`src/rtl/matrix_vector_loader_if.sv`:
```
// Handshake and operand bus between the serial element feeder and the
// matrix-vector loader; the loader sits on the slave side.
interface matrix_vector_loader_if #(
    parameter int N     = 32,
    parameter int LEN   = 4,
    parameter int WIDTH = 4
);
    logic         in_valid;
    logic         in_ready;
    logic [N-1:0] in_data;
    logic         abort;
    logic         reuse_vec;
    logic         out_valid;
    logic         out_ready;
    logic [N-1:0] vectorout [LEN];
    logic [N-1:0] matrixout [WIDTH][LEN];

    modport master (
        output in_valid, in_data, abort, reuse_vec, out_ready,
        input  in_ready, out_valid, vectorout, matrixout
    );

    modport slave (
        input  in_valid, in_data, abort, reuse_vec, out_ready,
        output in_ready, out_valid, vectorout, matrixout
    );
endinterface

```
`src/rtl/matrix_vector_loader.sv`:
```
// Collects a serial element stream into a LEN-element vector and a WIDTH x LEN
// matrix, then holds both stable for the downstream multiplier while out_valid.
module matrix_vector_loader #(
    parameter int N     = 32,
    parameter int LEN   = 4,
    parameter int WIDTH = 4
) (
    input logic                  clk,
    input logic                  reset,
    matrix_vector_loader_if.slave bus
);
    localparam int VW = (LEN > 1) ? $clog2(LEN) : 1;
    localparam int RW = (WIDTH > 1) ? $clog2(WIDTH) : 1;
    localparam logic [VW-1:0] LAST_COL = VW'(LEN - 1);
    localparam logic [RW-1:0] LAST_ROW = RW'(WIDTH - 1);

    typedef enum logic [1:0] {
        LOAD_VEC = 2'd0,
        LOAD_MAT = 2'd1,
        FULL     = 2'd2
    } state_t;

    state_t        state, state_next;
    logic [VW-1:0] vidx, vidx_next;
    logic [VW-1:0] col, col_next;
    logic [RW-1:0] row, row_next;
    logic          xfer;
    logic          vec_we;
    logic          mat_we;

    logic [N-1:0]  vec_q [LEN];
    logic [N-1:0]  mat_q [WIDTH][LEN];

    // in_ready is held low while reset is asserted so nothing is taken then.
    assign bus.in_ready  = (state != FULL) && !reset;
    assign bus.out_valid = (state == FULL);
    assign xfer          = bus.in_valid && bus.in_ready;

    always_ff @(posedge clk) begin
        if (reset) begin
            state <= LOAD_VEC;
            vidx  <= '0;
            col   <= '0;
            row   <= '0;
        end else begin
            state <= state_next;
            vidx  <= vidx_next;
            col   <= col_next;
            row   <= row_next;
        end
    end

    // abort outranks both an element transfer and the output handshake.
    always_comb begin
        state_next = state;
        vidx_next  = vidx;
        col_next   = col;
        row_next   = row;
        vec_we     = 1'b0;
        mat_we     = 1'b0;
        if (bus.abort) begin
            state_next = LOAD_VEC;
            vidx_next  = '0;
            col_next   = '0;
            row_next   = '0;
        end else begin
            case (state)
                LOAD_VEC: begin
                    if (xfer) begin
                        vec_we = 1'b1;
                        if (vidx == LAST_COL) begin
                            vidx_next  = '0;
                            state_next = LOAD_MAT;
                        end else begin
                            vidx_next = vidx + 1'b1;
                        end
                    end
                end
                LOAD_MAT: begin
                    if (xfer) begin
                        mat_we = 1'b1;
                        if (col == LAST_COL) begin
                            col_next = '0;
                            if (row == LAST_ROW) begin
                                row_next   = '0;
                                state_next = FULL;
                            end else begin
                                row_next = row + 1'b1;
                            end
                        end else begin
                            col_next = col + 1'b1;
                        end
                    end
                end
                FULL: begin
                    if (bus.out_ready) begin
                        state_next = bus.reuse_vec ? LOAD_MAT : LOAD_VEC;
                    end
                end
                default: begin
                    state_next = LOAD_VEC;
                end
            endcase
        end
    end

    // Operand storage: only the slot addressed by an accepted transfer changes.
    always_ff @(posedge clk) begin
        if (reset) begin
            for (int v = 0; v < LEN; v++) begin
                vec_q[v] <= '0;
            end
            for (int r = 0; r < WIDTH; r++) begin
                for (int c = 0; c < LEN; c++) begin
                    mat_q[r][c] <= '0;
                end
            end
        end else begin
            if (vec_we) begin
                vec_q[vidx] <= bus.in_data;
            end
            if (mat_we) begin
                mat_q[row][col] <= bus.in_data;
            end
        end
    end

    assign bus.vectorout = vec_q;
    assign bus.matrixout = mat_q;
endmodule

```
`src/flat_wrapper.sv`:
```
// flat-port wrapper written by rule: the top's interface ports become plain ports
module matrix_vector_loader_flat 
#(
    parameter int N     = 32,
    parameter int LEN   = 4,
    parameter int WIDTH = 4
)
  (clk, reset, bus_in_valid, bus_in_data, bus_abort, bus_reuse_vec, bus_out_ready, bus_in_ready, bus_out_valid, bus_vectorout, bus_matrixout);
  matrix_vector_loader_if #(.N(N), .LEN(LEN), .WIDTH(WIDTH)) bus_i ();
  input logic clk;
  input logic reset;
  input wire logic [$bits(bus_i.in_valid)-1:0] bus_in_valid;
  input wire logic [$bits(bus_i.in_data)-1:0] bus_in_data;
  input wire logic [$bits(bus_i.abort)-1:0] bus_abort;
  input wire logic [$bits(bus_i.reuse_vec)-1:0] bus_reuse_vec;
  input wire logic [$bits(bus_i.out_ready)-1:0] bus_out_ready;
  output wire logic [$bits(bus_i.in_ready)-1:0] bus_in_ready;
  output wire logic [$bits(bus_i.out_valid)-1:0] bus_out_valid;
  output wire logic [$bits(bus_i.vectorout)-1:0] bus_vectorout;
  output wire logic [$bits(bus_i.matrixout)-1:0] bus_matrixout;
  assign bus_i.in_valid = bus_in_valid;
  assign bus_i.in_data = bus_in_data;
  assign bus_i.abort = bus_abort;
  assign bus_i.reuse_vec = bus_reuse_vec;
  assign bus_i.out_ready = bus_out_ready;
  assign bus_in_ready = bus_i.in_ready;
  assign bus_out_valid = bus_i.out_valid;
  assign bus_vectorout = {>>{bus_i.vectorout}};
  assign bus_matrixout = {>>{bus_i.matrixout}};
  matrix_vector_loader #(.N(N), .LEN(LEN), .WIDTH(WIDTH)) u_core (.clk(clk), .reset(reset), .bus(bus_i));
endmodule
```
`config.mk`:
```
export PLATFORM = ihp-sg13g2
export DESIGN_NAME = matrix_vector_loader_flat
export DESIGN_NICKNAME = d
export VERILOG_FILES = /design/src/rtl/matrix_vector_loader_if.sv /design/src/rtl/matrix_vector_loader.sv /design/src/flat_wrapper.sv
export SDC_FILE = /design/constraint.sdc
export NUM_CORES = 1
export LEC_CHECK = 0
export BUFFER_PORTS_ARGS = -buffer_cell sg13g2_buf_2
export CORE_UTILIZATION = 55
export CTS_CLUSTER_DIAMETER = 80
export DETAILED_ROUTE_END_ITERATION = 12
export PLACE_DENSITY = 0.82
export SLEW_MARGIN = 20
export SYNTH_ARGS = -nofsm -noshare
export SYNTH_HDL_FRONTEND = slang
export SYNTH_SLANG_ARGS = --single-unit
```
`constraint.sdc`:
```
create_clock -name clk -period 2.2 [get_ports clk]
set_clock_uncertainty 0.05 [all_clocks]
set_input_delay 0.33 -clock clk [delete_from_list [all_inputs] [get_ports clk]]
set_output_delay 0.33 -clock clk [all_outputs]
set_load 0.01 [all_outputs]
```
`ihp-sg13g2_excerpts/config.mk`:
```
# Some lines of ihp-sg13g2/config.mk
# The design's config.mk overrides what is set with ?=.
export DONT_USE_CELLS += \
sg13g2_lgcp_1 \
sg13g2_sighold \
sg13g2_slgcp_1 \
sg13g2_dfrbp_2
export IO_PLACER_V ?= Metal2
export IO_PLACER_H ?= Metal3
export MIN_ROUTING_LAYER    ?= Metal2
export MAX_ROUTING_LAYER    ?= Metal5
```
`ihp-sg13g2_excerpts/tech.lef`:
```
# Some lines of ihp-sg13g2/lef/sg13g2_tech.lef
LAYER Metal2
  TYPE ROUTING ;
  DIRECTION VERTICAL ;
  PITCH 0.48 ;
  WIDTH 0.20 ;
END Metal2
LAYER Metal3
  TYPE ROUTING ;
  DIRECTION HORIZONTAL ;
  PITCH 0.42 ;
  WIDTH 0.20 ;
END Metal3
LAYER Metal4
  TYPE ROUTING ;
  DIRECTION VERTICAL ;
  PITCH 0.48 ;
  WIDTH 0.20 ;
END Metal4
LAYER Metal5
  TYPE ROUTING ;
  DIRECTION HORIZONTAL ;
  PITCH 0.42 ;
  WIDTH 0.20 ;
END Metal5
# Some lines of ihp-sg13g2/lef/sg13g2_stdcell.lef
SITE CoreSite
  CLASS CORE ;
  SIZE 0.48 BY 3.78 ;
END CoreSite
```
`ihp-sg13g2_excerpts/setRC.tcl`:
```
# Some lines of ihp-sg13g2/setRC.tcl
# kohm/um and pF/um, for estimates until the routed wires are extracted.
set_layer_rc -layer Metal2 -resistance 2.53519E-03 -capacitance 1.69121E-04
set_layer_rc -layer Metal3 -resistance 1.54329E-03 -capacitance 1.82832E-04
set_layer_rc -layer Metal4 -resistance 6.31424E-04 -capacitance 1.66454E-04
set_layer_rc -layer Metal5 -resistance 6.84051E-04 -capacitance 8.57431E-05
set_wire_rc -signal -resistance 2.07259E-03 -capacitance 1.73072E-04
set_wire_rc -clock -resistance 2.48603E-03 -capacitance 1.44812E-04
```
`ihp-sg13g2_excerpts/cells.lib`:
```
/* Parts of the Liberty data used for synthesis and timing (excerpt, values as in the source).
   Cells: for some kinds of gate, the type with the most total area after synthesis (run 1). It also
   covers part of the worst setup path after synthesis (run 1). Delay tables are given for some arcs
   of that path, cut to the rows and columns near its slews and loads. Of an arc's conditions, only
   those that set its delay on the path are kept. Everything else is left out. */
/* ihp-sg13g2/lib/sg13g2_stdcell_typ_1p20V_25C.lib */
library (sg13g2_stdcell_typ_1p20V_25C) {
  delay_model : table_lookup;
  capacitive_load_unit (1,pf);
  leakage_power_unit : "1pW";
  time_unit : "1ns";
  voltage_unit : "1V";
  nom_temperature : 25;
  nom_voltage : 1.2;
  operating_conditions (sg13g2_stdcell_typ_1p20V_25C) {
    process : 1;
    temperature : 25;
    voltage : 1.2;
  }
  lu_table_template (TIMING_DELAY_7x7ds1) {
    variable_1 : input_net_transition;
    variable_2 : total_output_net_capacitance;
  }
  cell (sg13g2_buf_8) {
    area : 23.5872;
    pin (X) {
      direction : "output";
      function : "A";
      max_capacitance : 2.4;
      timing () {
        related_pin : "A";
        timing_sense : positive_unate;
        timing_type : combinational;
        cell_rise (TIMING_DELAY_7x7ds1) {
          index_1 ("0.0186, 0.0966");
          index_2 ("0.001, 0.1872, 0.312");
          values ( \
            "0.0558704, 0.128711, 0.172578", \
            "0.0936785, 0.167695, 0.211413" \
          );
        }
      }
    }
    pin (A) {
      direction : "input";
      capacitance : 0.00856578;
      rise_capacitance : 0.00870885;
      fall_capacitance : 0.00842272;
    }
  }
  cell (sg13g2_dfrbpq_1) {
    area : 48.9888;
    cell_leakage_power : 510.516;
    pin (Q) {
      direction : "output";
      function : "IQ";
      max_capacitance : 0.3;
    }
    pin (CLK) {
      direction : "input";
      capacitance : 0.00276968;
      rise_capacitance : 0.00296935;
      fall_capacitance : 0.00253673;
    }
    pin (D) {
      direction : "input";
      capacitance : 0.00141962;
      rise_capacitance : 0.00140953;
      fall_capacitance : 0.00142972;
    }
    pin (RESET_B) {
      direction : "input";
      capacitance : 0.00508666;
      rise_capacitance : 0.00509659;
      fall_capacitance : 0.00507838;
    }
    ff (IQ,IQN) {
      clear : "RESET_B'";
      clocked_on : "CLK";
      next_state : "D";
    }
  }
  cell (sg13g2_mux2_1) {
    area : 18.144;
    cell_leakage_power : 246.339;
    pin (X) {
      direction : "output";
      function : "(!S*A0)+(S*A1)";
      max_capacitance : 0.3;
      timing () {
        related_pin : "S";
        timing_sense : negative_unate;
        timing_type : combinational;
        when : "(A0 * !A1)";
        cell_fall (TIMING_DELAY_7x7ds1) {
          index_1 ("0.0186, 0.0966");
          index_2 ("0.001, 0.0234, 0.039");
          values ( \
            "0.138607, 0.204684, 0.240811", \
            "0.171992, 0.237997, 0.274246" \
          );
        }
      }
    }
    pin (A0) {
      direction : "input";
      capacitance : 0.00278055;
      rise_capacitance : 0.00282301;
      fall_capacitance : 0.00273808;
    }
    pin (A1) {
      direction : "input";
      capacitance : 0.00288461;
      rise_capacitance : 0.0029269;
      fall_capacitance : 0.00284232;
    }
    pin (S) {
      direction : "input";
      capacitance : 0.00505031;
      rise_capacitance : 0.00509659;
      fall_capacitance : 0.00500403;
    }
  }
  cell (sg13g2_nand2b_1) {
    area : 9.072;
    pin (Y) {
      direction : "output";
      function : "!(!A_N*B)";
      max_capacitance : 0.3;
      timing () {
        related_pin : "B";
        timing_sense : negative_unate;
        timing_type : combinational;
        cell_fall (TIMING_DELAY_7x7ds1) {
          index_1 ("0.0186, 0.0966");
          index_2 ("0.001, 0.0234");
          values ( \
            "0.0378554, 0.132506", \
            "0.0611691, 0.167966" \
          );
        }
      }
    }
    pin (A_N) {
      direction : "input";
      capacitance : 0.00224218;
      rise_capacitance : 0.0022721;
      fall_capacitance : 0.00221226;
    }
    pin (B) {
      direction : "input";
      capacitance : 0.00302537;
      rise_capacitance : 0.00314371;
      fall_capacitance : 0.00290704;
    }
  }
  cell (sg13g2_nor2b_1) {
    area : 9.072;
    cell_leakage_power : 130.258;
    pin (Y) {
      direction : "output";
      function : "!(A+!B_N)";
      max_capacitance : 0.3;
    }
    pin (A) {
      direction : "input";
      capacitance : 0.00292348;
      rise_capacitance : 0.00299738;
      fall_capacitance : 0.00284958;
    }
    pin (B_N) {
      direction : "input";
      capacitance : 0.00226593;
      rise_capacitance : 0.00229613;
      fall_capacitance : 0.00223574;
    }
  }
  cell (sg13g2_nor4_2) {
    area : 21.7728;
    pin (Y) {
      direction : "output";
      function : "!(A+B+C+D)";
      max_capacitance : 0.6;
      timing () {
        related_pin : "B";
        timing_sense : negative_unate;
        timing_type : combinational;
        cell_rise (TIMING_DELAY_7x7ds1) {
          index_1 ("0.0186, 0.0966, 0.174");
          index_2 ("0.001, 0.0468, 0.078");
          values ( \
            "0.106402, 0.381209, 0.565723", \
            "0.131772, 0.407908, 0.592791", \
            "0.148284, 0.429142, 0.614416" \
          );
        }
      }
    }
    pin (A) {
      direction : "input";
      capacitance : 0.00575888;
      rise_capacitance : 0.00569235;
      fall_capacitance : 0.0058254;
    }
    pin (B) {
      direction : "input";
      capacitance : 0.00571716;
      rise_capacitance : 0.00569981;
      fall_capacitance : 0.0057345;
    }
    pin (C) {
      direction : "input";
      capacitance : 0.00567206;
      rise_capacitance : 0.00570015;
      fall_capacitance : 0.00564397;
    }
    pin (D) {
      direction : "input";
      capacitance : 0.00553397;
      rise_capacitance : 0.00571868;
      fall_capacitance : 0.00534926;
    }
  }
  cell (sg13g2_o21ai_1) {
    area : 9.072;
    cell_leakage_power : 126.64;
    pin (Y) {
      direction : "output";
      function : "!((A1+A2)*B1)";
      max_capacitance : 0.3;
    }
    pin (A1) {
      direction : "input";
      capacitance : 0.00337155;
      rise_capacitance : 0.00346418;
      fall_capacitance : 0.00327892;
    }
    pin (A2) {
      direction : "input";
      capacitance : 0.0033406;
      rise_capacitance : 0.00352754;
      fall_capacitance : 0.00315366;
    }
    pin (B1) {
      direction : "input";
      capacitance : 0.00320963;
      rise_capacitance : 0.00329962;
      fall_capacitance : 0.00311964;
    }
  }
}
```
After elaboration in Yosys (flattened, before gate mapping)
Index checks and enable logic that the tools add are counted.
- register bits after elaboration: 648
- word-level logic and storage cells: 84
- output and inout port bits: 642
- reductions and logical operators: 12
- muxes and demuxes: 24
- order comparisons: 6
- bitwise gates (word level): 3
- $add $sub $neg: 3
- equal/unequal tests: 12
- operators by type and width (kind ; number):
    bitwise mux 512 bit ; 1
    demux 128 bit (select 2 bit) ; 1
    bitwise mux 128 bit ; 1
    demux 32 bit (select 2 bit) ; 2
    2-to-1 mux 128 bit ; 1
    2-to-1 mux 32 bit ; 2
    2-to-1 mux 2 bit ; 9
    != test 2 x 1 -> 1 bit, second input constant ; 5
    >= comparator 3 bit, second input constant ; 3
    less-than comparator 3 x 1 -> 1 bit, second input constant ; 3
    NOT 2 -> 3 bit ; 3
    == test 2 bit, second input constant ; 4
    adder 2 x 1 -> 2 bit, second input constant ; 3
    2-to-1 mux 1 bit ; 6
    case mux 2 bit (3 select lines) ; 1
    AND reduction 6 bit ; 1
    logical AND 1 bit ; 5
    != test 2 bit, second input constant ; 2
    AND reduction 2 bit ; 2
    AND reduction 3 bit ; 1
    == test 2 x 1 -> 1 bit, second input constant ; 1
    logical NOT 2 bit ; 1
    OR reduction 2 bit ; 1
    logical NOT 1 bit ; 1

Depth between registers and ports, before layout
Gate-level depths: netlist (run 1).
- word-level depth: 8
- mapped depth: 9
- mapped depth without buffers: 4

Worst setup path after synthesis (run 1)
OpenSTA, ideal clock, no wires.
- path type: input to register
- start: input bus_in_valid
- end: register u_core.mat_q (netlist bit u_core.bus.matrixout[236])
- arrival: 1.136 ns
- path slack: 0.892 ns
- cell stages on the path: 8
- cell sequence: buf_8 -> nand2b_1 -> buf_4 -> buf_8 -> nor4_2 -> buf_2 -> buf_8 -> mux2_1
- word-level cells in the longest chain between the ends: 4
- ends and longest elaborated chain (what ; RTL line ; RTL):
    start: declaration ; flat_wrapper.sv:12 ; input wire logic [$bits(bus_i.in_valid)-1:0] bus_in_valid;
    logical AND 1 bit ; matrix_vector_loader.sv:37 ; assign xfer = bus.in_valid && bus.in_ready;
    2-to-1 mux 1 bit ; matrix_vector_loader.sv:80 ; if (xfer) begin
    2-to-1 mux 1 bit ; matrix_vector_loader.sv:67 ; case (state)
    2-to-1 mux 1 bit ; matrix_vector_loader.sv:61 ; if (bus.abort) begin
    end signal: indexed assignment ; matrix_vector_loader.sv:123 ; mat_q[row][col] <= bus.in_data;
    end: declaration ; matrix_vector_loader.sv:32 ; logic [N-1:0] mat_q [WIDTH][LEN];
No other way between the ends.
A chain may end at the register's enable or synchronous reset.

Worst setup path after layout (run 1)
- start: register u_core.state[0]
- end: register u_core.mat_q (netlist bit u_core.bus.matrixout[357])
- word-level cells in the longest chain between the ends: 6
- elaborated cells between the ends (all ways): 7
- classes of those cells: eq/ne: 2; mux: 3; reduce/logical: 2
- ends and longest elaborated chain (what ; RTL line ; RTL):
    start: declaration ; matrix_vector_loader.sv:23 ; state_t state, state_next;
    start signal: assignment ; matrix_vector_loader.sv:46 ; state <= state_next;
    != test 2 bit ; matrix_vector_loader.sv:35 ; assign bus.in_ready = (state != FULL) && !reset;
    logical AND 1 bit ; matrix_vector_loader.sv:35 ;
    logical AND 1 bit ; matrix_vector_loader.sv:37 ;
    2-to-1 mux 1 bit ; matrix_vector_loader.sv:80 ;
    2-to-1 mux 1 bit (*) ; matrix_vector_loader.sv:67 ;
    2-to-1 mux 1 bit (*) ; matrix_vector_loader.sv:61 ;
Every way passes the cells marked *; elsewhere a longest branch is shown, timed or not.

Cells and area after synthesis (run 1), for the excerpt's cell types
- cells by type (cell ; number ; area (µm²)):
    dfrbpq_1 ; 648 ; 31744.7
    mux2_1 ; 256 ; 4644.9
    o21ai_1 ; 384 ; 3483.6
    nor2b_1 ; 290 ; 2630.9
    nand2b_1 ; 264 ; 2395.0
    buf_8 ; 44 ; 1037.8
    nor4_2 ; 10 ; 217.7
    other types (22) ; 715 ; 7181.4
    all cells ; 2611 ; 53336.1

Worst setup path after synthesis (run 1), arc by arc
OpenSTA, ideal clock, no wires.
- path type: input to register
- input arrival: 0.3300 ns
- arcs (cell ; pins ; edge in and out ; slew at the input (ns) ; fanout ; output load (pF) ; arc delay (ns)):
    buf_8 ; A to X ; rise to rise ; 0.0000 ; 6 ; 0.0177 ; 0.0534
    nand2b_1 ; B to Y ; rise to fall ; 0.0215 ; 1 ; 0.0036 ; 0.0495
    buf_4 ; A to X ; fall to fall ; 0.0359 ; 4 ; 0.0260 ; 0.0881
    buf_8 ; A to X ; fall to fall ; 0.0350 ; 10 ; 0.0546 ; 0.0898
    nor4_2 ; B to Y ; fall to rise ; 0.0362 ; 1 ; 0.0027 ; 0.1221
    buf_2 ; A to X ; rise to rise ; 0.0909 ; 5 ; 0.0363 ; 0.1456
    buf_8 ; A to X ; rise to rise ; 0.0848 ; 10 ; 0.0510 ; 0.1078
    mux2_1 ; S to X ; rise to fall ; 0.0411 ; 1 ; 0.0014 ; 0.1495
- arrival: 1.1358 ns
- data required time: 2.0278 ns
- path slack: 0.8920 ns

==> results of run 1 <==
logic make-up (layout without fill, tap and decap cells):
logic type / Yosys count / in the layout / share of synthesized area (%)
simple gates: 997 / 997 / 17.5
flops: 648 / 648 / 59.5
compound gates: 388 / 388 / 6.62
buf+inv: 315 / 1200 / 7.44
mux: 256 / 256 / 8.71
xor+xnor: 6 / 6 / 0.163
other cells: 1 / 648 / 0.0136
worst min-delay path, delay by kind of cell:
family / cells / cell delay, ps
buffers and inverters: 2 / 100
AOI/OAI and AO/OA: 1 / 80
and+or+nand+nor: 1 / 40
routing by layer:
layer	vias up	track usage (%)	wire length, um
Metal1	11500	-	-
Metal2	10800	33.9	67300
Metal3	752	24.3	64100
Metal4	11	0.840	6860
Metal5	-	0.0848	275
worst paths after layout:
| kind | end | slack [ps] | cells after the start | from |
|---|---|---|---|---|
| setup reg to reg | u_core.bus.matrixout[357] | 510 | 6 | u_core.state[0] |
| hold reg to reg | u_core.bus.matrixout[294] | 250 | 2 | u_core.bus.matrixout[294] |
| setup / recovery | u_core.bus.matrixout[357] | 510 | 6 | u_core.state[0] |
| hold / removal | u_core.state[1] | 200 | 4 | bus_out_ready |
state kept, by name, indices dropped and copies added, names as in the netlist:
| signal | cells |
|---|---|
| u_core.bus.vectorout | 128 |
| u_core.state | 2 |
| u_core.row | 2 |
| u_core.col | 2 |
| u_core.bus.matrixout | 512 |
| u_core.vidx | 2 |
area by class of cell:
type	instances	area share, %
multi-input combinational	1647	25.6
timing repair buffer	1080	13.8
clock buffer	115	7.52
tie	648	6.84
inverter	4	0.0317
clock inverter	1	0.0106
sequential	648	46.2
cell usage after synthesis:
cell type	count	area, sq um
dfrbpq_1	648	31700
o21ai_1	384	3480
nor2b_1	290	2630
nand2b_1	264	2400
mux2_1	256	4640
nand2_1	231	1680
nand3b_1	163	2070
buf_1	134	973
buf_4	74	1070
buf_2	50	454
buf_8	44	1040
nor2_1	14	102
nor4_2	10	218
buf_16	9	408
nand4_1	6	65.3
or2_1	5	45.4
inv_1	4	21.8
xnor2_1	4	58.1
nand3_1	3	27.2
nor2_2	3	32.7
nor3_1	3	27.2
or4_1	3	43.5
a21o_1	2	25.4
xor2_1	2	29.0
a21oi_1	1	9.07
a22oi_1	1	10.8
and2_1	1	9.07
nor2b_2	1	12.7
tiehi	1	7.26
stage by stage:
stage	area, sq um	cells	hold WS (ps)
final	68800	4143	198
after global routing	68800	4143	114
after CTS	68800	4143	135
after detailed placement	63600	4027	239
after global placement	63600	4027	235
after floorplan	58000	3258	250
power breakdown:
group          switching (uW)  internal [uW]  total (uW)
clock network            3670           7510       11200
registers                11.6          16000       16000
logic                     511            246         758
==> results.tsv, run 1 <==
metric	value	unit
CP bufs+invs	2	
hold_buf cts	0	
CP Capture Type	flip-flop	
Peak VDD IR	12100	uV
Core Area	96400	sq um
failing checks	max-fanout violations	
crit path time final	1690	ps
CTS tree	done	
Total Wirelength	139000	um
setup tns final	0	ps
starting density of the core	55.3	%
first-pass GRT wire length	196000	um
vias in the first global route	23200	
most frequent cells in the layout	731 x buf_2, 648 x dfrbpq_1, 648 x tiehi	
Max clock buf depth	3	
FF+latch count, synth	648	
Core Util, Final	71.3	%
max-fanout violation count	1	
Final HPWL DP	110000	um
nets@finish	4166	
DR DRC count	0	
Total Power	27900	uW
Slew Limit Fails	0	
# resized after CTS	0	
H-tree depth	4	
pin count of the biggest net entering global routing	17	
sequential cell area	31700	sq um
Crit-path slowest cell	nor4_2	
CP top delay family	simple AND/OR/NAND/NOR gates	
Worst-path clk slew	20	ps
synth-to-layout area growth	28.9	%
Die Area	120000	sq um
CP arrival	1850	ps
Worst Setup Slack, final	512	ps
RSZ-0062 raised after global routing	no	
Max Freq	593	MHz
Yosys warning total	1	
pwr dens	406	nW/um^2
well tap count	0	
Hold Fails Final Rpt	0	
DP Worst Slack	268	ps
final setup fails	0	
Tcrit/Tclk final	76.7	%
cts bufs inserted	99	
via count	23100	
Netlist cell types	29	
status	finished, violations left	
Lkg Pwr	2.25	uW
mean area per synthesized cell	20.4	sq um
maxcap violations	0	
postcts setup bufs	0	
Ant. Diodes	0	
initial drt markers	1693	
Antenna Violating Nets Remaining	0	
WL per Instance	33.5	um
critical path required time	2370	ps
Crit Path Class	flip-flop to flip-flop	
Clock Sinks	648	
Placer Congestion	0.630	
die width	346	um
area of the multi-input gates	17600	sq um
commonest non-fill, non-tap cell in the layout	buf_2	
fillers	4097	
remaining global-route overflow	0	
sequential area share after synthesis	59.5	%
initial antenna violation count	0	
port bufs	679	
1st-pass router iterations	5	
synthesized area	53300	sq um
CP Cell Sequence	nand3b_1 -> nor4_2 -> buf_2 -> buf_1 -> nand2_1 -> o21ai_1	
clock latency on the worst-skew pair	350	ps
slowest stage delay, CP	370	ps
share of layout cells above drive strength 1	21.5	%
post-synthesis instance total	2611	
num ports	680	
CP startpoint kind	flip-flop	
num rows	82	
Hold Path Class	input pin to flip-flop	
worst slew pin tran	538	ps
Vias/cell	5.57	
Slew Limit Headroom	78.5	%
critical path fanouts, max	8	
Root Driver	buf_16	
total track usage	14.5	%
die height	346	um
No activity file was read; power rests on OpenSTA's default activity.
==> inputs of run 2 (changes only) <==
--- a/config.mk
+++ b/config.mk
@@ -6,10 +6,10 @@
 export NUM_CORES = 1
 export LEC_CHECK = 0
 export BUFFER_PORTS_ARGS = -buffer_cell sg13g2_buf_2
-export CORE_UTILIZATION = 55
+export CORE_UTILIZATION = 50
 export CTS_CLUSTER_DIAMETER = 80
 export DETAILED_ROUTE_END_ITERATION = 12
-export PLACE_DENSITY = 0.82
+export PLACE_DENSITY = 0.79
 export SLEW_MARGIN = 20
 export SYNTH_ARGS = -nofsm -noshare
 export SYNTH_HDL_FRONTEND = slang
==> constraint.sdc (replaced) <==
create_clock -name clk -period 1.4 [get_ports clk]
set_clock_uncertainty 0.05 [all_clocks]
set_input_delay 0.21 -clock clk [delete_from_list [all_inputs] [get_ports clk]]
set_output_delay 0.21 -clock clk [all_outputs]
set_load 0.01 [all_outputs]
==> run 2 against run 1 <==
Against the previous run:
- the flow still finishes with violations (max-fanout violations)
- non-clock buffer count grew 92
- wire length up 4.7%
- register-to-register slack lost 450 ps
- final area increased by 5.1%
- cell count rose by 2.3%
- clock-buffer cell count up 1
- via count shrank 0.91%
- sequential share of layout area is 2.2 points lower
- die area up 9.0%
- power up 59%
- global-route usage down 0.56 points
- largest power group unchanged
- highest routed layer unchanged
==> results.tsv, run 2 (synthesis gave the netlist of run 1 again) <==
metric	value	unit	change
starting density of the core	50.3	%	-5.0 points
initial antenna violation count	0		unchanged
critical path fanouts, max	8		unchanged
Root Driver	buf_16		
WL per Instance	34.2	um	+2.3%
via count	22900		-0.91%
most frequent cells in the layout	741 x buf_2, 648 x tiehi, 647 x dfrbpq_1		
sequential cell area	31700	sq um	about the same
first-pass GRT wire length	203000	um	+3.7%
H-tree depth	4		unchanged
Slew Limit Fails	0		unchanged
port bufs	679		unchanged
nets@finish	4259		+2.2%
wire length on Metal2	64300	um	-4.5%
DP Worst Slack	-150	ps	-418 ps
final setup fails	0		unchanged
remaining global-route overflow	0		unchanged
CP arrival	1510	ps	-340 ps
well tap count	0		unchanged
initial drt markers	1217		-28%
Crit. Startpoint	u_core.row[1]		
Lkg Pwr	2.75	uW	+22%
reg2reg start	u_core.row[1]		
total track usage	14.0	%	-0.56 points
max-fanout violation count	1		unchanged
Tcrit/Tclk final	95.7	%	+19 points
Hold Path Class	input pin to flip-flop		
Antenna Violating Nets Remaining	0		unchanged
die height	362	um	+4.4%
DP Area	66700	sq um	+4.9%
area of the multi-input gates	17600	sq um	about the same
die width	362	um	+4.4%
Metal4 wire length	3410	um	-50%
1st-pass router iterations	5		unchanged
RSZ-0062 raised after global routing	yes		
CTS tree	done		
share of layout cells above drive strength 1	25.6	%	+4.1 points
Core Util, Final	68.2	%	-3.1 points
CP Capture Type	flip-flop		
num rows	86		+4.9%
Final HPWL DP	115000	um	+4.6%
Total Wirelength	145000	um	+4.7%
Worst Hold Depth	3		-1
Vias/cell	5.39		-3.1%
worst slew pin tran	377	ps	-161 ps
cts bufs inserted	100		+1.0%
max reg flops	512		unchanged
Die Area	131000	sq um	+9.0%
Metal3 wire length	76900	um	+20%
num ports	680		unchanged
Hold Fails Final Rpt	0		unchanged
Peak VDD IR	16300	uV	+35%
Crit Path Class	flip-flop to flip-flop		
Ant. Diodes	0		unchanged
Reg2Reg Capture Point	u_core.bus.matrixout[509]		
Worst-path clk slew	20	ps	about the same
fillers	4567		+11%
post-layout instance area	72200	sq um	+5.1%
status	finished, violations left		
synth-to-layout area growth	35.5	%	
vias in the first global route	23700		+2.1%
Max clock buf depth	3		unchanged
Slew Limit Headroom	85.0	%	+6.4 points
reg2reg setup slack	60	ps	-450 ps
failing checks	max-fanout violations		
Core Area	106000	sq um	+9.9%
commonest non-fill, non-tap cell in the layout	buf_2		
CP startpoint kind	flip-flop		
Critical Path End	u_core.bus.matrixout[509]		
pwr dens	614	nW/um^2	+51%
clock latency on the worst-skew pair	340	ps	about the same
maxcap violations	0		unchanged
Clock Sinks	648		unchanged
pin count of the biggest net entering global routing	17		unchanged
Max Freq	747	MHz	+26%
r2r worst-path depth	7		+1
Worst Setup Slack, final	60.8	ps	-452 ps
Placer Congestion	0.660		+4.7%
critical path required time	1570	ps	-800 ps
crit path time final	1340	ps	-348 ps
DR DRC count	0		unchanged
==> run 2: cell types whose count changed in the layout (fill, tap and decap cells not counted), moves of 10 or more <==
cell,before,now
buf_1,320,223
buf_16,113,127
buf_2,731,741
buf_4,16,67
buf_8,15,129
==> run 2: worst max-delay path, stage by stage (launching register included) <==
cell and delay (ps):
dfrbpq_1 220, or2_2 190, buf_1 90, nor4_2 180, buf_8 150, buf_2 90, buf_8 90, mux2_1 160
==> run 2: worst min path at each step <==
stage | from | to
3_3_place_gp | u_core.bus.vectorout[47] | u_core.bus.vectorout[47]
2_1_floorplan | u_core.bus.matrixout[351] | u_core.bus.matrixout[351]
4_1_cts | bus_out_ready | u_core.state[1]
6_report | bus_in_data[25] | u_core.bus.vectorout[57]
5_1_grt | bus_in_data[16] | u_core.bus.vectorout[16]
3_5_place_dp | u_core.bus.vectorout[47] | u_core.bus.vectorout[47]
==> run 2: power by group <==
group          total (uW)  switching (uW)  internal, uW
sequential          25200            18.1         25100
clock               17800            5830         12000
combinational        1410             841           564
==> run 2: per-layer routing <==
layer	vias to the layer above	track usage [%]	part of all wire [%]
Metal4	24	0.200	2.3
Metal5	-	0.122	0.32
Metal2	10600	28.9	44
Metal1	11700	-	-
Metal3	521	26.7	53
==> run 2: through the flow <==
step / setup TNS [ps] / power (uW) / instances / hold WS, ps
floorplan: 0 / 26100 / 3258 / 250
global placement: -3850 / 26700 / 4102 / 233
detailed placement: -5490 / 26700 / 4103 / 236
CTS: 0 / 44200 / 4223 / 0.0333
global route: -44.0 / 45100 / 4237 / 44.9
finish: 0 / 44400 / 4237 / 115
==> run 2: final cells by class <==
type	count	area share, %
multi-input cells	1647	24.4
clock buffers	116	7.25
flip-flops and latches	648	43.9
tie cells	648	6.51
inverters	4	0.0301
repair buffers	1172	17.8
clock inverters	2	0.0176
==> run 2: repair_timing <==
| action | 4_1_cts | 5_1_grt |
|---|---|---|
| endpoints found under the setup margin | 27 | 275 |
| setup buffers | 2 | 13 |
| endpoints found under the hold margin | 0 | 1 |
| hold buffers | 0 | 1 |
| pin swaps | 1 | 6 |
| resized for setup | 1 | 20 |
==> inputs of run 3 (changes only) <==
--- a/config.mk
+++ b/config.mk
@@ -6,11 +6,11 @@
 export NUM_CORES = 1
 export LEC_CHECK = 0
 export BUFFER_PORTS_ARGS = -buffer_cell sg13g2_buf_2
-export CORE_UTILIZATION = 50
+export CORE_UTILIZATION = 55
 export CTS_CLUSTER_DIAMETER = 80
 export DETAILED_ROUTE_END_ITERATION = 12
-export PLACE_DENSITY = 0.79
-export SLEW_MARGIN = 20
+export PLACE_DENSITY = 0.82
+export SLEW_MARGIN = 25
 export SYNTH_ARGS = -nofsm -noshare
 export SYNTH_HDL_FRONTEND = slang
 export SYNTH_SLANG_ARGS = --single-unit
==> constraint.sdc (replaced) <==
create_clock -name clk -period 1.72 [get_ports clk]
set_clock_uncertainty 0.05 [all_clocks]
set_input_delay 0.258 -clock clk [delete_from_list [all_inputs] [get_ports clk]]
set_output_delay 0.258 -clock clk [all_outputs]
set_load 0.01 [all_outputs]
==> run 3 against run 2 <==
Against the previous run:
- the run still ends with max-fanout violations unresolved
- flip-flop and latch count unchanged
- power fell by 19%
- wire length shrank 4.7%
- cell count down 1.4%
- critical path depth stayed put
- maximum frequency is 12% lower
- hold slack lost 18 ps
- clock power fell by 20%
- via count up 1.2%
- sequential power is 19% lower
- core utilization grew 3.9 points
- global-route usage rose by 0.60 points
- critical endpoint is now u_core.bus.matrixout[265]
- largest cell class unchanged
==> results.tsv, run 3 (synthesis gave the netlist of run 1 again) <==
metric	value	unit	change
Core Area	96400	sq um	-9.0%
num ports	680		unchanged
critical path fanouts, max	8		unchanged
Metal4 wire length	5830	um	+71%
via count	23100		+1.2%
critical path required time	1880	ps	+310 ps
die height	346	um	-4.2%
initial drt markers	1481		+22%
H-tree depth	4		unchanged
starting density of the core	55.3	%	+5.0 points
Combinational Power Share	2.8	%	-0.4 points
Max Freq	656	MHz	-12%
# resized after CTS	0		-1
die width	346	um	-4.2%
maxcap violations	0		unchanged
failing checks	max-fanout violations		
Max clock buf depth	3		unchanged
Final HPWL DP	110000	um	-4.3%
vias in the first global route	23400		-1.3%
status	finished, violations left		
initial antenna violation count	0		unchanged
sequential power share	57.2	%	+0.5 points
pin count of the biggest net entering global routing	17		unchanged
setup tns final	0	ps	unchanged
port bufs	679		unchanged
fillers	4049		-11%
Root Driver	buf_16		
Ant. Diodes	0		unchanged
Lkg Pwr	2.23	uW	-19%
Metal3 GRT Util	24.3	%	-2.4 points
CP bufs+invs	3		-1
wire length on Metal2	68100	um	+6.0%
WL per Instance	33.1	um	-3.3%
CP arrival	1680	ps	+170 ps
net switching power	5350	uW	-20%
remaining global-route overflow	0		unchanged
RSZ-0062 raised after global routing	no		
CP Cell Sequence	nand3b_1 -> nor4_2 -> buf_8 -> buf_4 -> buf_1 -> nand2_1 -> o21ai_1		
final setup fails	0		unchanged
max reg flops	512		unchanged
Peak VDD IR	11800	uV	-28%
Tcrit/Tclk final	88.6	%	-7.0 points
share of layout cells above drive strength 1	23.0	%	-2.6 points
Hold Fails Final Rpt	0		unchanged
postcts setup bufs	0		-2
slowest stage delay, CP	310	ps	+90 ps
total track usage	14.6	%	+0.60 points
Vias/cell	5.54		+2.7%
Slew Limit Headroom	83.4	%	-1.6 points
hold_buf cts	0		unchanged
max-fanout violation count	1		unchanged
Crit-path slowest cell	nand3b_1		
area of the multi-input gates	17600	sq um	about the same
Metal2 usage	34.3	%	+5.4 points
Non-Filler Instances	4176		-1.4%
sw frac	14.9	%	-0.13 points
CTS tree	done		
1st-pass router iterations	5		unchanged
Crit Path Class	flip-flop to flip-flop		
Hold Path Class	input pin to flip-flop		
CP Capture Type	flip-flop		
Slew Limit Fails	0		unchanged
Total Wirelength	138000	um	-4.7%
commonest non-fill, non-tap cell in the layout	buf_2		
most frequent cells in the layout	758 x buf_2, 648 x dfrbpq_1, 648 x tiehi		
crit path time final	1520	ps	+185 ps
Clock Sinks	648		unchanged
Placer Congestion	0.628		-4.8%
first-pass GRT wire length	197000	um	-3.2%
CP top delay family	simple AND/OR/NAND/NOR gates		
GR Layer Usage Metal4	0.683	%	+0.48 points
Antenna Violating Nets Remaining	0		unchanged
well tap count	0		unchanged
nets@finish	4199		-1.4%
GR peak layer	Metal2		
Worst-path clk slew	30	ps	about the same
sequential cell area	31700	sq um	about the same
synth-to-layout area growth	30.4	%	
worst slew pin tran	417	ps	+39.7 ps
Clk network pwr share	40.0	%	about the same
internal power	30500	uW	-19%
cts bufs inserted	100		unchanged
pwr dens	515	nW/um^2	-16%
clock latency on the worst-skew pair	340	ps	about the same
CP startpoint kind	flip-flop		
Die Area	120000	sq um	-8.2%
DR DRC count	0		unchanged
dpl cells	4059		-1.1%
num rows	82		-4.7%
Metal3 wire length	64200	um	-16%
-- run 3: cell types whose count changed in the layout (fill, tap and decap cells not counted), sizes merged --
| cell | delta |
|---|---|
| buf | -60 |
| dlygate4sd3 | -1 |
-- run 3: power by group through the flow --
stage | Sequential (uW) | Clock (uW) | Combinational [uW]
global route | 20500 | 14900 | 1090
floorplan | 20600 | 0 | 610
global placement | 20600 | 0 | 949
detailed placement | 20600 | 0 | 955
CTS | 20500 | 14300 | 963
finish | 20500 | 14300 | 1000
-- run 3: per-stage QoR --
| stage | hold slack (ps) | worst slack [ps] | utilization, % | total power (uW) | area (sq um) |
|---|---|---|---|---|---|
| after floorplan | 250 | 484 | - | 21300 | 58000 |
| after global placement | 234 | 66.8 | 66.7 | 21600 | 64300 |
| after detailed placement | 238 | 41.8 | 66.7 | 21600 | 64300 |
| after CTS | 39.4 | 202 | 72.1 | 35800 | 69500 |
| after global routing | 32.7 | 80.4 | 72.1 | 36400 | 69500 |
| final | 96.6 | 195 | 72.1 | 35800 | 69500 |
-- run 3: final timing paths --
kind / endpoint / slack, ps / depth (start not counted) / from
setup reg to reg: u_core.bus.matrixout[265] / 200 / 7 / u_core.state[0]
setup / recovery: u_core.bus.matrixout[265] / 200 / 7 / u_core.state[0]
hold reg to reg: u_core.bus.vectorout[74] / 240 / 2 / u_core.bus.vectorout[74]
hold / removal: u_core.state[1] / 100 / 4 / bus_out_ready
-- run 3: area by class of cell --
type                            count  area share (%)
Timing Repair Buffer             1112            14.7
Tie cell                          648            6.76
Multi-Input combinational cell   1647            25.3
Clock buffer                      115            7.47
Clock inverter                      2          0.0313
Sequential cell                   648            45.6
Inverter                            4          0.0313
-- run 3: worst min-delay path, delay by kind of cell --
family,cells,cell delay (ps)
buffers and inverters,2,90
AOI/OAI and AO/OA,1,70
and+or+nand+nor,1,30
-- run 3: metal layers --
layer	up-vias	share of wire [%]
Metal5	-	0.038
Metal4	10	4.2
Metal3	692	46
Metal2	10800	49
Metal1	11600	-
